File: src/rtl/psum_mem_arbiter.sv
// -----------------------------------------------------------------------------
// psum_mem_arbiter
//
// Shares one single-port partial-sum SRAM (one access per cycle) between:
//   * the convolution controller's write-back stream (never stalls, buffered
//     in a small circular FIFO and drained into the SRAM when a slot is free),
//   * the controller's accumulator read port,
//   * a host/debug readout port.
// Reads whose address matches any buffered write are held off until that
// write has drained, so every read observes all earlier writes. A wait
// counter gives the host priority over the controller read after
// HOST_MAX_WAIT bypassed cycles.
//
// Ports:
//   clk, arst_n_in          clock, asynchronous active-low reset
//   wr_valid/addr/data      write stream, accepted every cycle wr_valid = 1
//   rd_valid/addr/ready     controller read request and its grant
//   rd_rvalid               rdata holds the controller read result
//   host_valid/addr/ready   host read request and its grant
//   host_rvalid             rdata holds the host read result
//   rdata                   read data shared by both read ports
//   sram_en/we/addr/wdata   SRAM access (we = 1 write, 0 read)
//   sram_rdata              SRAM read data, one cycle after a read access
//   wbuf_level              occupied write-buffer entries
//   idle                    nothing buffered, pending or in flight
//
// Handshake: a read request is consumed in the cycle where valid and ready
// are both 1; ready is combinational from valid and the arbiter state and
// never depends on the requester waiting for it. The write stream has no
// ready: every wr_valid cycle pushes one entry.
// -----------------------------------------------------------------------------
module psum_mem_arbiter #(
  parameter int LOG2_OF_MEM_HEIGHT = 20,
  parameter int DATA_WIDTH         = 32,
  parameter int WBUF_DEPTH         = 4,
  parameter int HOST_MAX_WAIT      = 16
) (
  input  logic                            clk,
  input  logic                            arst_n_in,
  input  logic                            wr_valid,
  input  logic [LOG2_OF_MEM_HEIGHT-1:0]   wr_addr,
  input  logic [DATA_WIDTH-1:0]           wr_data,
  input  logic                            rd_valid,
  input  logic [LOG2_OF_MEM_HEIGHT-1:0]   rd_addr,
  output logic                            rd_ready,
  output logic                            rd_rvalid,
  input  logic                            host_valid,
  input  logic [LOG2_OF_MEM_HEIGHT-1:0]   host_addr,
  output logic                            host_ready,
  output logic                            host_rvalid,
  output logic [DATA_WIDTH-1:0]           rdata,
  output logic                            sram_en,
  output logic                            sram_we,
  output logic [LOG2_OF_MEM_HEIGHT-1:0]   sram_addr,
  output logic [DATA_WIDTH-1:0]           sram_wdata,
  input  logic [DATA_WIDTH-1:0]           sram_rdata,
  output logic [$clog2(WBUF_DEPTH):0]     wbuf_level,
  output logic                            idle
);

  localparam int PW = $clog2(WBUF_DEPTH);
  localparam int LW = PW + 1;
  localparam int CW = $clog2(HOST_MAX_WAIT + 1);
  localparam logic [LW-1:0] FULL_LEVEL = LW'(WBUF_DEPTH);
  localparam logic [CW-1:0] MAX_WAIT   = CW'(HOST_MAX_WAIT);

  // Which requester owns the SRAM this cycle.
  typedef enum logic [1:0] {
    SEL_NONE,
    SEL_DRAIN,
    SEL_RD,
    SEL_HOST
  } sel_e;

  sel_e sel;

  // Write buffer storage and bookkeeping.
  logic [LOG2_OF_MEM_HEIGHT-1:0] buf_addr [WBUF_DEPTH];
  logic [DATA_WIDTH-1:0]         buf_data [WBUF_DEPTH];
  logic [PW-1:0]                 wr_ptr;
  logic [PW-1:0]                 rd_ptr;
  logic [LW-1:0]                 level;

  logic [WBUF_DEPTH-1:0]         occupied;
  logic                          rd_haz;
  logic                          host_haz;
  logic [CW-1:0]                 wait_cnt;
  logic [DATA_WIDTH-1:0]         rdata_q;
  logic                          push;
  logic                          pop;

  // A slot is occupied when its distance from the head (modulo depth)
  // is below the fill level.
  always_comb begin
    occupied = '0;
    for (int i = 0; i < WBUF_DEPTH; i++) begin
      occupied[i] = ({1'b0, PW'(i) - rd_ptr} < level);
    end
  end

  // Hazards only look at entries already in the buffer; the write arriving
  // this cycle is ordered after any read granted this cycle.
  always_comb begin
    rd_haz   = 1'b0;
    host_haz = 1'b0;
    for (int i = 0; i < WBUF_DEPTH; i++) begin
      if (occupied[i] && (buf_addr[i] == rd_addr))   rd_haz   = 1'b1;
      if (occupied[i] && (buf_addr[i] == host_addr)) host_haz = 1'b1;
    end
  end

  // Priority selection. A full buffer always drains first, because the
  // write stream cannot be back-pressured.
  always_comb begin
    sel = SEL_NONE;
    if (!arst_n_in) begin
      sel = SEL_NONE;
    end else if (level == FULL_LEVEL) begin
      sel = SEL_DRAIN;
    end else if (host_valid && !host_haz && (wait_cnt == MAX_WAIT)) begin
      sel = SEL_HOST;
    end else if (rd_valid && !rd_haz) begin
      sel = SEL_RD;
    end else if (host_valid && !host_haz) begin
      sel = SEL_HOST;
    end else if (level != '0) begin
      sel = SEL_DRAIN;
    end
  end

  assign rd_ready   = (sel == SEL_RD);
  assign host_ready = (sel == SEL_HOST);
  assign sram_en    = (sel != SEL_NONE);
  assign sram_we    = (sel == SEL_DRAIN);
  assign sram_wdata = buf_data[rd_ptr];

  always_comb begin
    sram_addr = buf_addr[rd_ptr];
    if (sel == SEL_RD) begin
      sram_addr = rd_addr;
    end else if (sel == SEL_HOST) begin
      sram_addr = host_addr;
    end
  end

  assign push = wr_valid;
  assign pop  = (sel == SEL_DRAIN);

  // Storage carries no reset; only the pointers/level define validity.
  always_ff @(posedge clk) begin
    if (wr_valid) begin
      buf_addr[wr_ptr] <= wr_addr;
      buf_data[wr_ptr] <= wr_data;
    end
  end

  always_ff @(posedge clk or negedge arst_n_in) begin
    if (!arst_n_in) begin
      wr_ptr      <= '0;
      rd_ptr      <= '0;
      level       <= '0;
      rd_rvalid   <= 1'b0;
      host_rvalid <= 1'b0;
      wait_cnt    <= '0;
      rdata_q     <= '0;
    end else begin
      if (push) wr_ptr <= wr_ptr + PW'(1);
      if (pop)  rd_ptr <= rd_ptr + PW'(1);
      // Simultaneous push and pop (including when full) keeps the level.
      case ({push, pop})
        2'b10:   level <= level + LW'(1);
        2'b01:   level <= level - LW'(1);
        default: level <= level;
      endcase
      rd_rvalid   <= (sel == SEL_RD);
      host_rvalid <= (sel == SEL_HOST);
      if (rd_rvalid || host_rvalid) rdata_q <= sram_rdata;
      if (!host_valid || (sel == SEL_HOST)) begin
        wait_cnt <= '0;
      end else if (wait_cnt != MAX_WAIT) begin
        wait_cnt <= wait_cnt + CW'(1);
      end
    end
  end

  // Pass the SRAM word through in the result cycle, hold it afterwards.
  assign rdata = (rd_rvalid || host_rvalid) ? sram_rdata : rdata_q;

  assign wbuf_level = level;
  assign idle = (level == '0) && !rd_valid && !host_valid && !rd_rvalid && !host_rvalid;

endmodule

File: config.mk
export PLATFORM = ihp-sg13g2
export DESIGN_NAME = psum_mem_arbiter
export DESIGN_NICKNAME = d
export VERILOG_FILES = /design/src/rtl/psum_mem_arbiter.sv
export SDC_FILE = /design/constraint.sdc
export NUM_CORES = 1
export LEC_CHECK = 0
export ABC_CLOCK_PERIOD_IN_PS = 2400
export BUFFER_PORTS_ARGS = -buffer_cell sg13g2_buf_2
export CORE_UTILIZATION = 34
export CTS_BUF_LIST = sg13g2_buf_16
export CTS_CLUSTER_SIZE = 4
export DETAILED_ROUTE_END_ITERATION = 6
export PLACE_DENSITY_LB_ADDON = 0.05
export SLEW_MARGIN = 20
export SYNTH_ARGS = -nofsm -noshare
export SYNTH_HDL_FRONTEND = slang
export SYNTH_SLANG_ARGS = --single-unit
File: constraint.sdc
create_clock -name clk -period 2.4 [get_ports clk]
set_input_delay 0.36 -clock clk [delete_from_list [all_inputs] [get_ports clk]]
set_output_delay 0.36 -clock clk [all_outputs]
set_load 0.02 [all_outputs]
==> impl_metrics.tcl, run 1 <==
set metrics [dict create \
    worstSetupPathType "flip-flop to primary output" \
    syn_to_final_growth_pct 30.6 \
    track_usage_pct 8.27 \
    finalCritPeriodShare_pct 99.1 \
    ios 223 \
    path_max_fanout 5 \
    synth_area_per_cell_um2 24.0 \
    utilization_pct 45.0 \
    p_seq_share_pct 41.8 \
    std_cell_rows 70 \
    clock.fmax_mhz 420 \
    critPathLaunchType "flip-flop" \
    fin_tns_setup_ns 0 \
    avgRoutedWirePerCell_um 37.3 \
    ys_seq_area_share_pct 51.1 \
    p_sw_mw 5.81 \
    finalMaxSlewViolations 0 \
    nWellTaps 0 \
    relSlewSlack_pct 79.8 \
    synth_top_area_share_pct 51.1 \
    root_buffer "buf_16" \
    min_path_cells 2 \
    pwr-share-clk_pct 29.2 \
    hp-class "input pin to flip-flop" \
    cts_tree "done" \
    postSynthCellCount 1015 \
    clk_pin_slew_ns 0.02 \
    netlist_area_um2 24400 \
    worstMarginPinSlew_ns 0.505 \
    status "finished with violations" \
    final_nets 1690 \
    synth_mux_area_share_pct 26.1 \
    end_kind "primary output" \
    globalplace.congestion 0.527 \
    grt_max_degree 17 \
    route.detailed.drc 0 \
    htreeDepth 4 \
    swShare_pct 25.5 \
    reg2reg_from "rd_ptr[1]$_DFFE_PN0P_" \
    synth_compound_area_share_pct 2.58 \
    firstDrtPassIters 4 \
    grt_overflow 0 \
    p_total_mw 22.8 \
    hold_viol_final 0 \
    reg2regPathDepth 14 \
    synth_top_area_cell "dfrbpq_1" \
    viasPerCell 5.80 \
    final_common_cell "mux2_1" \
    start_util_pct 34.4 \
    cts_sinks 254 \
    dieArea_um2 91600 \
    setup_viol 0 \
    drt_iter0_drc 350 \
    drive_gt1_share_pct 24.0 \
    failed_checks "max-fanout violations" \
    antenna_found_initial 0 \
    die_y_um 303 \
    ys_warn_count 1 \
    startpoint "buf_addr[1][19]$_DFFE_PP_" \
    peakVddDrop_mv 12.3 \
    cp_data_arrival_time_ns 2.02 \
    num_antenna_cells 0 \
    hp-start "wr_valid" \
    grt_pass1_wl_mm 83.9 \
    hold_buffers 0 \
    synthSimpleGateAreaFrac_pct 4.57 \
    drtAntennaViolNets 0 \
    vias 9050 \
    rsz0062_at_grt "yes" \
    crit_required_ns 2.04 \
    yosys-top-cells-area "dfrbpq_1 (51%), mux2_1 (18%), mux4_1 (8.1%)" \
    drv_fanout 1 \
    fin_ws_ns 0.0217 \
    intPower_mw 17.0 \
    wl_mm 58.2 \
    cts_buffers 81 \
    final.min_clock_period_ns 2.38 \
    power_density_nw_per_um2 716 \
    p_comb_share_pct 29.0 \
    io_buffers 222 \
    fin_hold_ws_ns 0.221 \
    grt_pass1_vias 10100 \
    clockBufferDepth 3 \
    leakagePower_nw 2680 \
    ys_seq_elements 254 \
    synth-xor-area-share_pct 10.1 \
    pre_cts_slack_ns -0.0320 \
    synth_comb_area_leader "multiplexers" \
    fp.dieW_um 303 \
    hpwl_mm 45.8 \
    drv_cap 0 \
    core-area_um2 70700 \
    fin_worst_skew_ns 0.00932 \
    clock_latency_ns 0.31 \
    ys_types 34 \
    final_cell_mix "mux2_1 (242), dfrbpq_1 (238), buf_2 (235), tiehi (208), buf_1 (99)" \
]
==> power groups by stage <==
| stage | clock network, mW | logic, mW | registers, mW |
|---|---|---|---|
| 6_report | 6.65 | 6.60 | 9.54 |
| 5_1_grt | 6.94 | 7.17 | 9.75 |
| 4_1_cts | 6.73 | 6.64 | 9.56 |
| 3_5_place_dp | 0 | 6.52 | 9.58 |
| 3_3_place_gp | 0 | 6.55 | 9.56 |
| 2_1_floorplan | 0 | 4.78 | 9.12 |
==> final timing paths <==
check                                           end  slack (ns)
hold / removal                wr_ptr[0]$_DFFE_PN0P_        0.22
setup / recovery                      sram_addr[11]        0.02
setup reg to reg            wait_cnt[4]$_DFFE_PN0P_        0.62
hold reg to reg            buf_data[2][2]$_DFFE_PP_        0.31
max in group asynchronous   wait_cnt[2]$_DFFE_PN0P_        1.15
min in group asynchronous     rdata_q[12]$_DFF_PN0_        0.29
==> critical path, stage by stage (launching register included) <==
cell and delay [ns]:
dfrbpq_1 0.27, xnor2_1 0.16, nand4_1 0.18, nor4_2 0.18, a22oi_1 0.12, and3_1 0.13, o21ai_1 0.16, buf_8 0.15
buf_8 0.08, a22oi_1 0.06, o21ai_1 0.08, buf_2 0.14
==> cell usage after synthesis (all sizes together) <==
cell type  number
a21o            2
a21oi           9
a22oi          24
and2            5
and3            7
and4            2
buf            97
dfrbpq        254
inv            29
mux2          242
mux4           52
nand2           3
nand2b          3
nand3           7
nand3b          1
nand4          25
nor2           14
nor2b           4
nor3            9
nor4           26
o21ai          28
or3             1
or4             1
tiehi           1
xnor2          91
xor2           78
==> registers in the layout (all words and copies together) (netlist names) <==
| name | flops |
|---|---|
| wait_cnt | 5 |
| host_rvalid | 1 |
| rdata_q | 32 |
| buf_addr | 80 |
| rd_ptr | 2 |
| wbuf_level | 3 |
| rd_rvalid | 1 |
| wr_ptr | 2 |
| buf_data | 128 |
==> through the flow <==
| stage | cells | instance area [µm²] |
|---|---|---|
| 2_1_floorplan | 1222 | 25900 |
| 3_3_place_gp | 1462 | 27700 |
| 3_5_place_dp | 1462 | 27700 |
| 4_1_cts | 1548 | 31600 |
| 5_1_grt | 1560 | 31800 |
| 6_report | 1560 | 31800 |
==> repair_timing <==
item                                    4_1_cts  5_1_grt
endpoints found under the hold margin         0        0
endpoints found under the setup margin       36       30
pin swaps                                     9       20
resized for setup                            31       22
setup buffers                                 4       12
==> cells by family after synthesis <==
group / after synthesis
flops: 254
xor+xnor: 169
other cells: 1
simple gates: 108
mux: 294
buf+inv: 126
compound gates: 63
==> routing by layer <==
layer   vias to the layer above  wire length (µm)  track usage, %
Metal5                        -                29               0
Metal4                        2               771          0.0416
Metal3                      103             27400            14.1
Metal2                     4164             30000            19.4
Metal1                     4781                 -               -
==> final cells by class <==
| cell class | instances | area, µm² |
|---|---|---|
| Sequential cell | 254 | 12500 |
| Inverter | 29 | 160 |
| Multi-Input combinational cell | 634 | 10700 |
| Clock buffer | 81 | 3670 |
| Clock inverter | 1 | 7.26 |
| Timing Repair Buffer | 353 | 3280 |
| Fill cell | 4125 | 38900 |
| Tie cell | 208 | 1510 |
Power figures use the tool's default switching activity.
==> run 2, diff against run 1 <==
Settings changed: HOLD_SLACK_MARGIN set to 0.1, PLACE_DENSITY set to 0.65, PLACE_DENSITY_LB_ADDON 0.05 to not set.
==> impl_metrics.tcl, run 2 (same netlist as run 1, synthesis figures left out) <==
set metrics [dict create \
    end_kind "primary output" \
    finalCritPeriodShare_pct 99.1 \
    drive_gt1_share_pct 23.9 \
    drt_iter0_drc 438 \
    num_antenna_cells 0 \
    antenna_found_initial 0 \
    track_usage_pct 7.81 \
    largest_reg_flops 128 \
    fin_tns_setup_ns 0 \
    ios 223 \
    path_max_fanout 5 \
    cts_buffers 81 \
    core-area_um2 70700 \
    route.detailed.drc 0 \
    placed_area_um2 27500 \
    relSlewSlack_pct 83.6 \
    finalNonFillerCells 1548 \
    firstDrtPassIters 4 \
    hpwl_mm 43.6 \
    top_usage_layer "Metal2" \
    grt_overflow 0 \
    finalMaxSlewViolations 0 \
    final_nets 1678 \
    metal4_usage_pct 0.0323 \
    fp.dieW_um 303 \
    power_density_nw_per_um2 720 \
    metal3_usage_pct 13.6 \
    p_total_mw 22.8 \
    utilization_pct 44.9 \
    avgRoutedWirePerCell_um 35.9 \
    wl_mm 55.6 \
    root_buffer "buf_16" \
    clk_pin_slew_ns 0.02 \
    grt_pass1_vias 10100 \
    die_y_um 303 \
    hold_viol_final 0 \
    largestRegisters "buf_data x128, buf_addr x80, rdata_q x32" \
    worstSetupPathType "flip-flop to primary output" \
    clock_latency_ns 0.31 \
    final_common_cell "mux2_1" \
    setup_viol 0 \
    htreeDepth 4 \
    hold_buffers 0 \
    rsz0062_at_grt "yes" \
    viasPerCell 5.92 \
    metal2_usage_pct 18.0 \
    drtAntennaViolNets 0 \
    multi_input_area_um2 10700 \
    pre_cts_slack_ns -0.0784 \
    fill_cells 4011 \
    dieArea_um2 91600 \
    fin_ws_ns 0.0207 \
    regArea_um2 12500 \
    final.min_clock_period_ns 2.38 \
    failed_checks "max-fanout violations" \
    final_cell_mix "mux2_1 (242), dfrbpq_1 (240), buf_2 (232), tiehi (208), xnor2_1 (91)" \
    drv_cap 0 \
    syn_to_final_growth_pct 30.2 \
    largest_register "buf_data" \
    fin_hold_ws_ns 0.224 \
    vias 9161 \
    clockBufferDepth 3 \
    leakagePower_nw 2700 \
    crit_required_ns 2.04 \
    stdcell_area_um2 31700 \
    cts_sinks 254 \
    std_cell_rows 70 \
    cts_tree "done" \
    dp_cells 1443 \
    nWellTaps 0 \
    cp_data_arrival_time_ns 2.02 \
    hp-class "input pin to flip-flop" \
    io_buffers 222 \
    peakVddDrop_mv 16.3 \
    fin_worst_skew_ns 0.00846 \
    globalplace.congestion 0.549 \
    worstMarginPinSlew_ns 0.410 \
    critPathLaunchType "flip-flop" \
    start_util_pct 34.4 \
    grt_max_degree 17 \
    status "finished with violations" \
    clock.fmax_mhz 420 \
    drv_fanout 1 \
    grt_pass1_wl_mm 80.4 \
]
[run 2: path summary, 6_finish.rpt]
path,start,end,slack (ns),cells after the start
min in group asynchronous,arst_n_in,wbuf_level[2]$_DFFE_PN0P_,0.27,1
max in group asynchronous,arst_n_in,rdata_q[28]$_DFF_PN0_,0.94,6
max reg2reg,buf_addr[2][0]$_DFFE_PP_,rd_ptr[0]$_DFFE_PN0P_,0.17,19
min,wr_valid,wr_ptr[0]$_DFFE_PN0P_,0.22,2
min reg2reg,buf_data[2][28]$_DFFE_PP_,buf_data[2][28]$_DFFE_PP_,0.31,1
max,rd_ptr[1]$_DFFE_PN0P_,sram_addr[11],0.02,12
[run 2: per-layer routing]
layer   share of wire (%)  wire length (µm)
Metal2                 51             28200
Metal3                 48             26400
Metal4                1.7               951
Metal5              0.034                19
[run 2: what timing repair did]
item / 4_1_cts / 5_1_grt
setup buffers: 8 / 16
endpoints found under the hold margin: 0 / 0
pin swaps: 6 / 35
gates resized for setup: 22 / 38
setup endpoints to repair: 30 / 28
[run 2: final cells by class]
| type | count | area share [%] |
|---|---|---|
| clock buffers | 81 | 11.6 |
| clock inverters | 1 | 0.0229 |
| inverters | 29 | 0.503 |
| multi-input cells | 634 | 33.8 |
| flip-flops and latches | 254 | 39.3 |
| tie cells | 208 | 4.76 |
| repair buffers | 341 | 10.1 |
[run 2: critical path, cell delays in order (launching register included)]
cell	delay, ns
dfrbpq_2	0.20
buf_8	0.09
buf_8	0.07
nor2b_1	0.09
a22oi_1	0.12
nand4_1	0.08
o21ai_1	0.09
nor4_2	0.19
buf_2	0.12
nand3_1	0.14
buf_1	0.20
o21ai_1	0.17
buf_2	0.14
[run 2: report_power, final]
part,internal [mW],switching (mW)
clock network,4.88,1.79
logic,3.68,2.95
registers,8.43,1.11
==> run 3, diff against run 2 <==
Settings changed: ABC_AREA set to 1, PLACE_DENSITY 0.65 to 0.64.
==> impl_metrics.tcl, run 3 <==
set metrics [dict create \
    route.detailed.drc 0 \
    antenna_found_initial 0 \
    setup_viol 6 \
    synth_area_per_cell_um2 15.3 \
    netlist_area_um2 25800 \
    ys_seq_area_share_pct 48.2 \
    clock_latency_ns 0.31 \
    peakVddDrop_mv 26.9 \
    drtAntennaViolNets 0 \
    stdcell_area_um2 33300 \
    ys_warn_count 1 \
    globalplace.congestion 0.587 \
    ios 223 \
    worstMarginPinSlew_ns 0.475 \
    finalCritPeriodShare_pct 102 \
    final.min_clock_period_ns 2.45 \
    largest_reg_flops 128 \
    core-area_um2 74900 \
    end_kind "primary output" \
    dr_wl_metal4_mm 2.52 \
    leakagePower_nw 2820 \
    io_buffers 222 \
    fp.dieW_um 310 \
    hold_buffers 0 \
    worstSetupPathType "flip-flop to primary output" \
    postSynthCellCount 1683 \
    die_y_um 310 \
    drv_cap 0 \
    track_usage_pct 8.50 \
    fin_tns_setup_ns -0.125 \
    drv_fanout 1 \
    synth_top_area_cell "dfrbpq_1" \
    ys_top_cells_by_count "nand2_1 (341), o21ai_1 (324), dfrbpq_1 (254)" \
    clk_pin_slew_ns 0.02 \
    grt_overflow 0 \
    hp-class "input pin to flip-flop" \
    fill_cells 4567 \
    synth-main-ff-cell "dfrbpq_1" \
    fin_worst_skew_ns 0.00838 \
    failed_checks "max-fanout violations, negative setup slack" \
    start_util_pct 34.5 \
    utilization_pct 44.5 \
    ys_seq_elements 254 \
    nWellTaps 0 \
    hold_viol_final 0 \
    ys_types 33 \
    crit_required_ns 2.04 \
    hpwl_mm 50.6 \
    crit_chain "buf_1 > nand2_2 > nand2_1 > nor2_2 > inv_2 > nand3_1 > nand2b_1 > nor2b_2 > nand2_2 > nand2_2 > nand3_1 > buf_4 > inv_4 > nand2_2 > buf_8 > buf_1 > o21ai_1 > buf_2 > buf_8" \
    regArea_um2 12500 \
    rsz0062_at_grt "yes" \
    multi_input_area_um2 11100 \
    std_cell_rows 72 \
    cp_data_arrival_time_ns 2.09 \
    relSlewSlack_pct 81.1 \
    cts_sinks 254 \
    drt-metal2-wl_mm 31.9 \
    status "finished with violations" \
    placed_area_um2 28900 \
    crit_top_cell "nand2_2" \
    clockBufferDepth 3 \
    path_max_fanout 7 \
    cts_buffers 81 \
    fin_ws_ns -0.0493 \
    final_cell_mix "nand2_1 (324), o21ai_1 (324), buf_2 (239), dfrbpq_1 (222), tiehi (208)" \
    drive_gt1_share_pct 20.7 \
    synth_top_area_share_pct 48.2 \
    wl_mm 64.1 \
    dieArea_um2 96400 \
    syn_to_final_growth_pct 29.2 \
    pre_cts_slack_ns -0.0208 \
    fin_hold_ws_ns 0.239 \
    finalMaxSlewViolations 0 \
    crit_path_max_incr_delay_ns 0.23 \
    drt_iter0_drc 826 \
    grt_pass1_wl_mm 95.0 \
    viasPerCell 5.69 \
    crit_path_top_delay_cell "dfrbpq_2" \
    yosys-top-cells-area "dfrbpq_1 (48%), o21ai_1 (11%), nand2_1 (9.6%)" \
    critPathLaunchType "flip-flop" \
    firstDrtPassIters 7 \
    cts_tree "done" \
    largest_register "buf_data" \
    power_density_nw_per_um2 690 \
    root_buffer "buf_16" \
    avgRoutedWirePerCell_um 28.6 \
    largestRegisters "buf_data x128, buf_addr x80, rdata_q x32" \
    vias 12800 \
    htreeDepth 4 \
    grt_max_degree 17 \
    synth_most_common_cell "nand2_1" \
    num_antenna_cells 0 \
    final_nets 2373 \
    metal3_length_mm 29.5 \
    clock.fmax_mhz 408 \
    grt_pass1_vias 13100 \
]
[run 3: cell types whose count changed after synthesis, moves of 21 or more]
cell / before / now
a21oi_1: 8 / 86
buf_1: 40 / 87
buf_2: 25 / 4
buf_8: 6 / 38
inv_1: 28 / 127
mux2_1: 242 / 32
mux4_1: 52 / 0
nand2_1: 3 / 341
nor2_1: 14 / 102
nor4_1: 24 / 2
o21ai_1: 28 / 324
xor2_1: 78 / 41
[run 3: logic make-up (layout without fill, tap and decap cells)]
logic type	count (synthesis)	in the layout	synth area share, %
XOR/XNOR	131	131	7.37
AO/OA/AOI/OAI	457	457	16.6
buffers and inverters	270	623	9.41
multiplexers	32	32	2.25
other	1	208	0.0281
AND/OR/NAND/NOR	538	538	16.1
flip-flops	254	254	48.2
[run 3: worst max-delay path: cells and delay by family (launching register included)]
kind,cells,cell delay (ns)
buffers and inverters,8,0.71
AO/OA/AOI/OAI,1,0.13
flip-flops,1,0.23
AND/OR/NAND/NOR,10,0.73
[run 3: worst paths after layout]
check,depth (start not counted),from,slack [ns],end
worst min register to register,1,wait_cnt[0]$_DFFE_PN0P_,0.27,wait_cnt[0]$_DFFE_PN0P_
worst max register to register,19,buf_addr[0][1]$_DFFE_PP_,0.45,wbuf_level[2]$_DFFE_PN0P_
min in group asynchronous,2,arst_n_in,0.44,rdata_q[16]$_DFF_PN0_
worst min-delay path,2,wr_valid,0.24,wr_ptr[0]$_DFFE_PN0P_
worst max-delay path,19,rd_ptr[1]$_DFFE_PN0P_,-0.05,sram_addr[1]
max in group asynchronous,5,arst_n_in,1.20,rdata_q[4]$_DFF_PN0_
[run 3: timing repair]
| item | in CTS | in global routing |
|---|---|---|
| setup buffers | 9 | 19 |
| resized for setup | 33 | 81 |
| pin swaps | 15 | 38 |
| endpoints found under the setup margin | 28 | 33 |
[run 3: layout make-up]
| type | instances | area share (%) |
|---|---|---|
| clock buffers | 81 | 11.0 |
| multi-input cells | 1158 | 33.3 |
| flip-flops and latches | 254 | 37.5 |
| repair buffers | 403 | 11.2 |
| tie cells | 208 | 4.53 |
| clock inverters | 1 | 0.0218 |
| inverters | 138 | 2.44 |
[run 3: per-layer routing]
metal	GRT usage [%]	vias to the layer above	part of all wire, %
Metal1	-	6606	-
Metal2	19.8	5779	50
Metal3	14.4	363	46
Metal4	0.386	17	3.9
Metal5	0	-	0.25
[run 3: stage by stage]
| stage | cells | power [mW] |
|---|---|---|
| after floorplan | 1890 | 13.4 |
| after global placement | 2137 | 15.8 |
| after detailed placement | 2137 | 15.9 |
| after CTS | 2226 | 22.8 |
| after global routing | 2243 | 24.1 |
| final | 2243 | 23.0 |
[run 3: where the power goes]
part | total [mW] | internal (mW) | switching, mW
Sequential | 9.48 | 8.44 | 1.03
Clock | 6.66 | 4.88 | 1.78
Combinational | 6.86 | 2.73 | 4.13
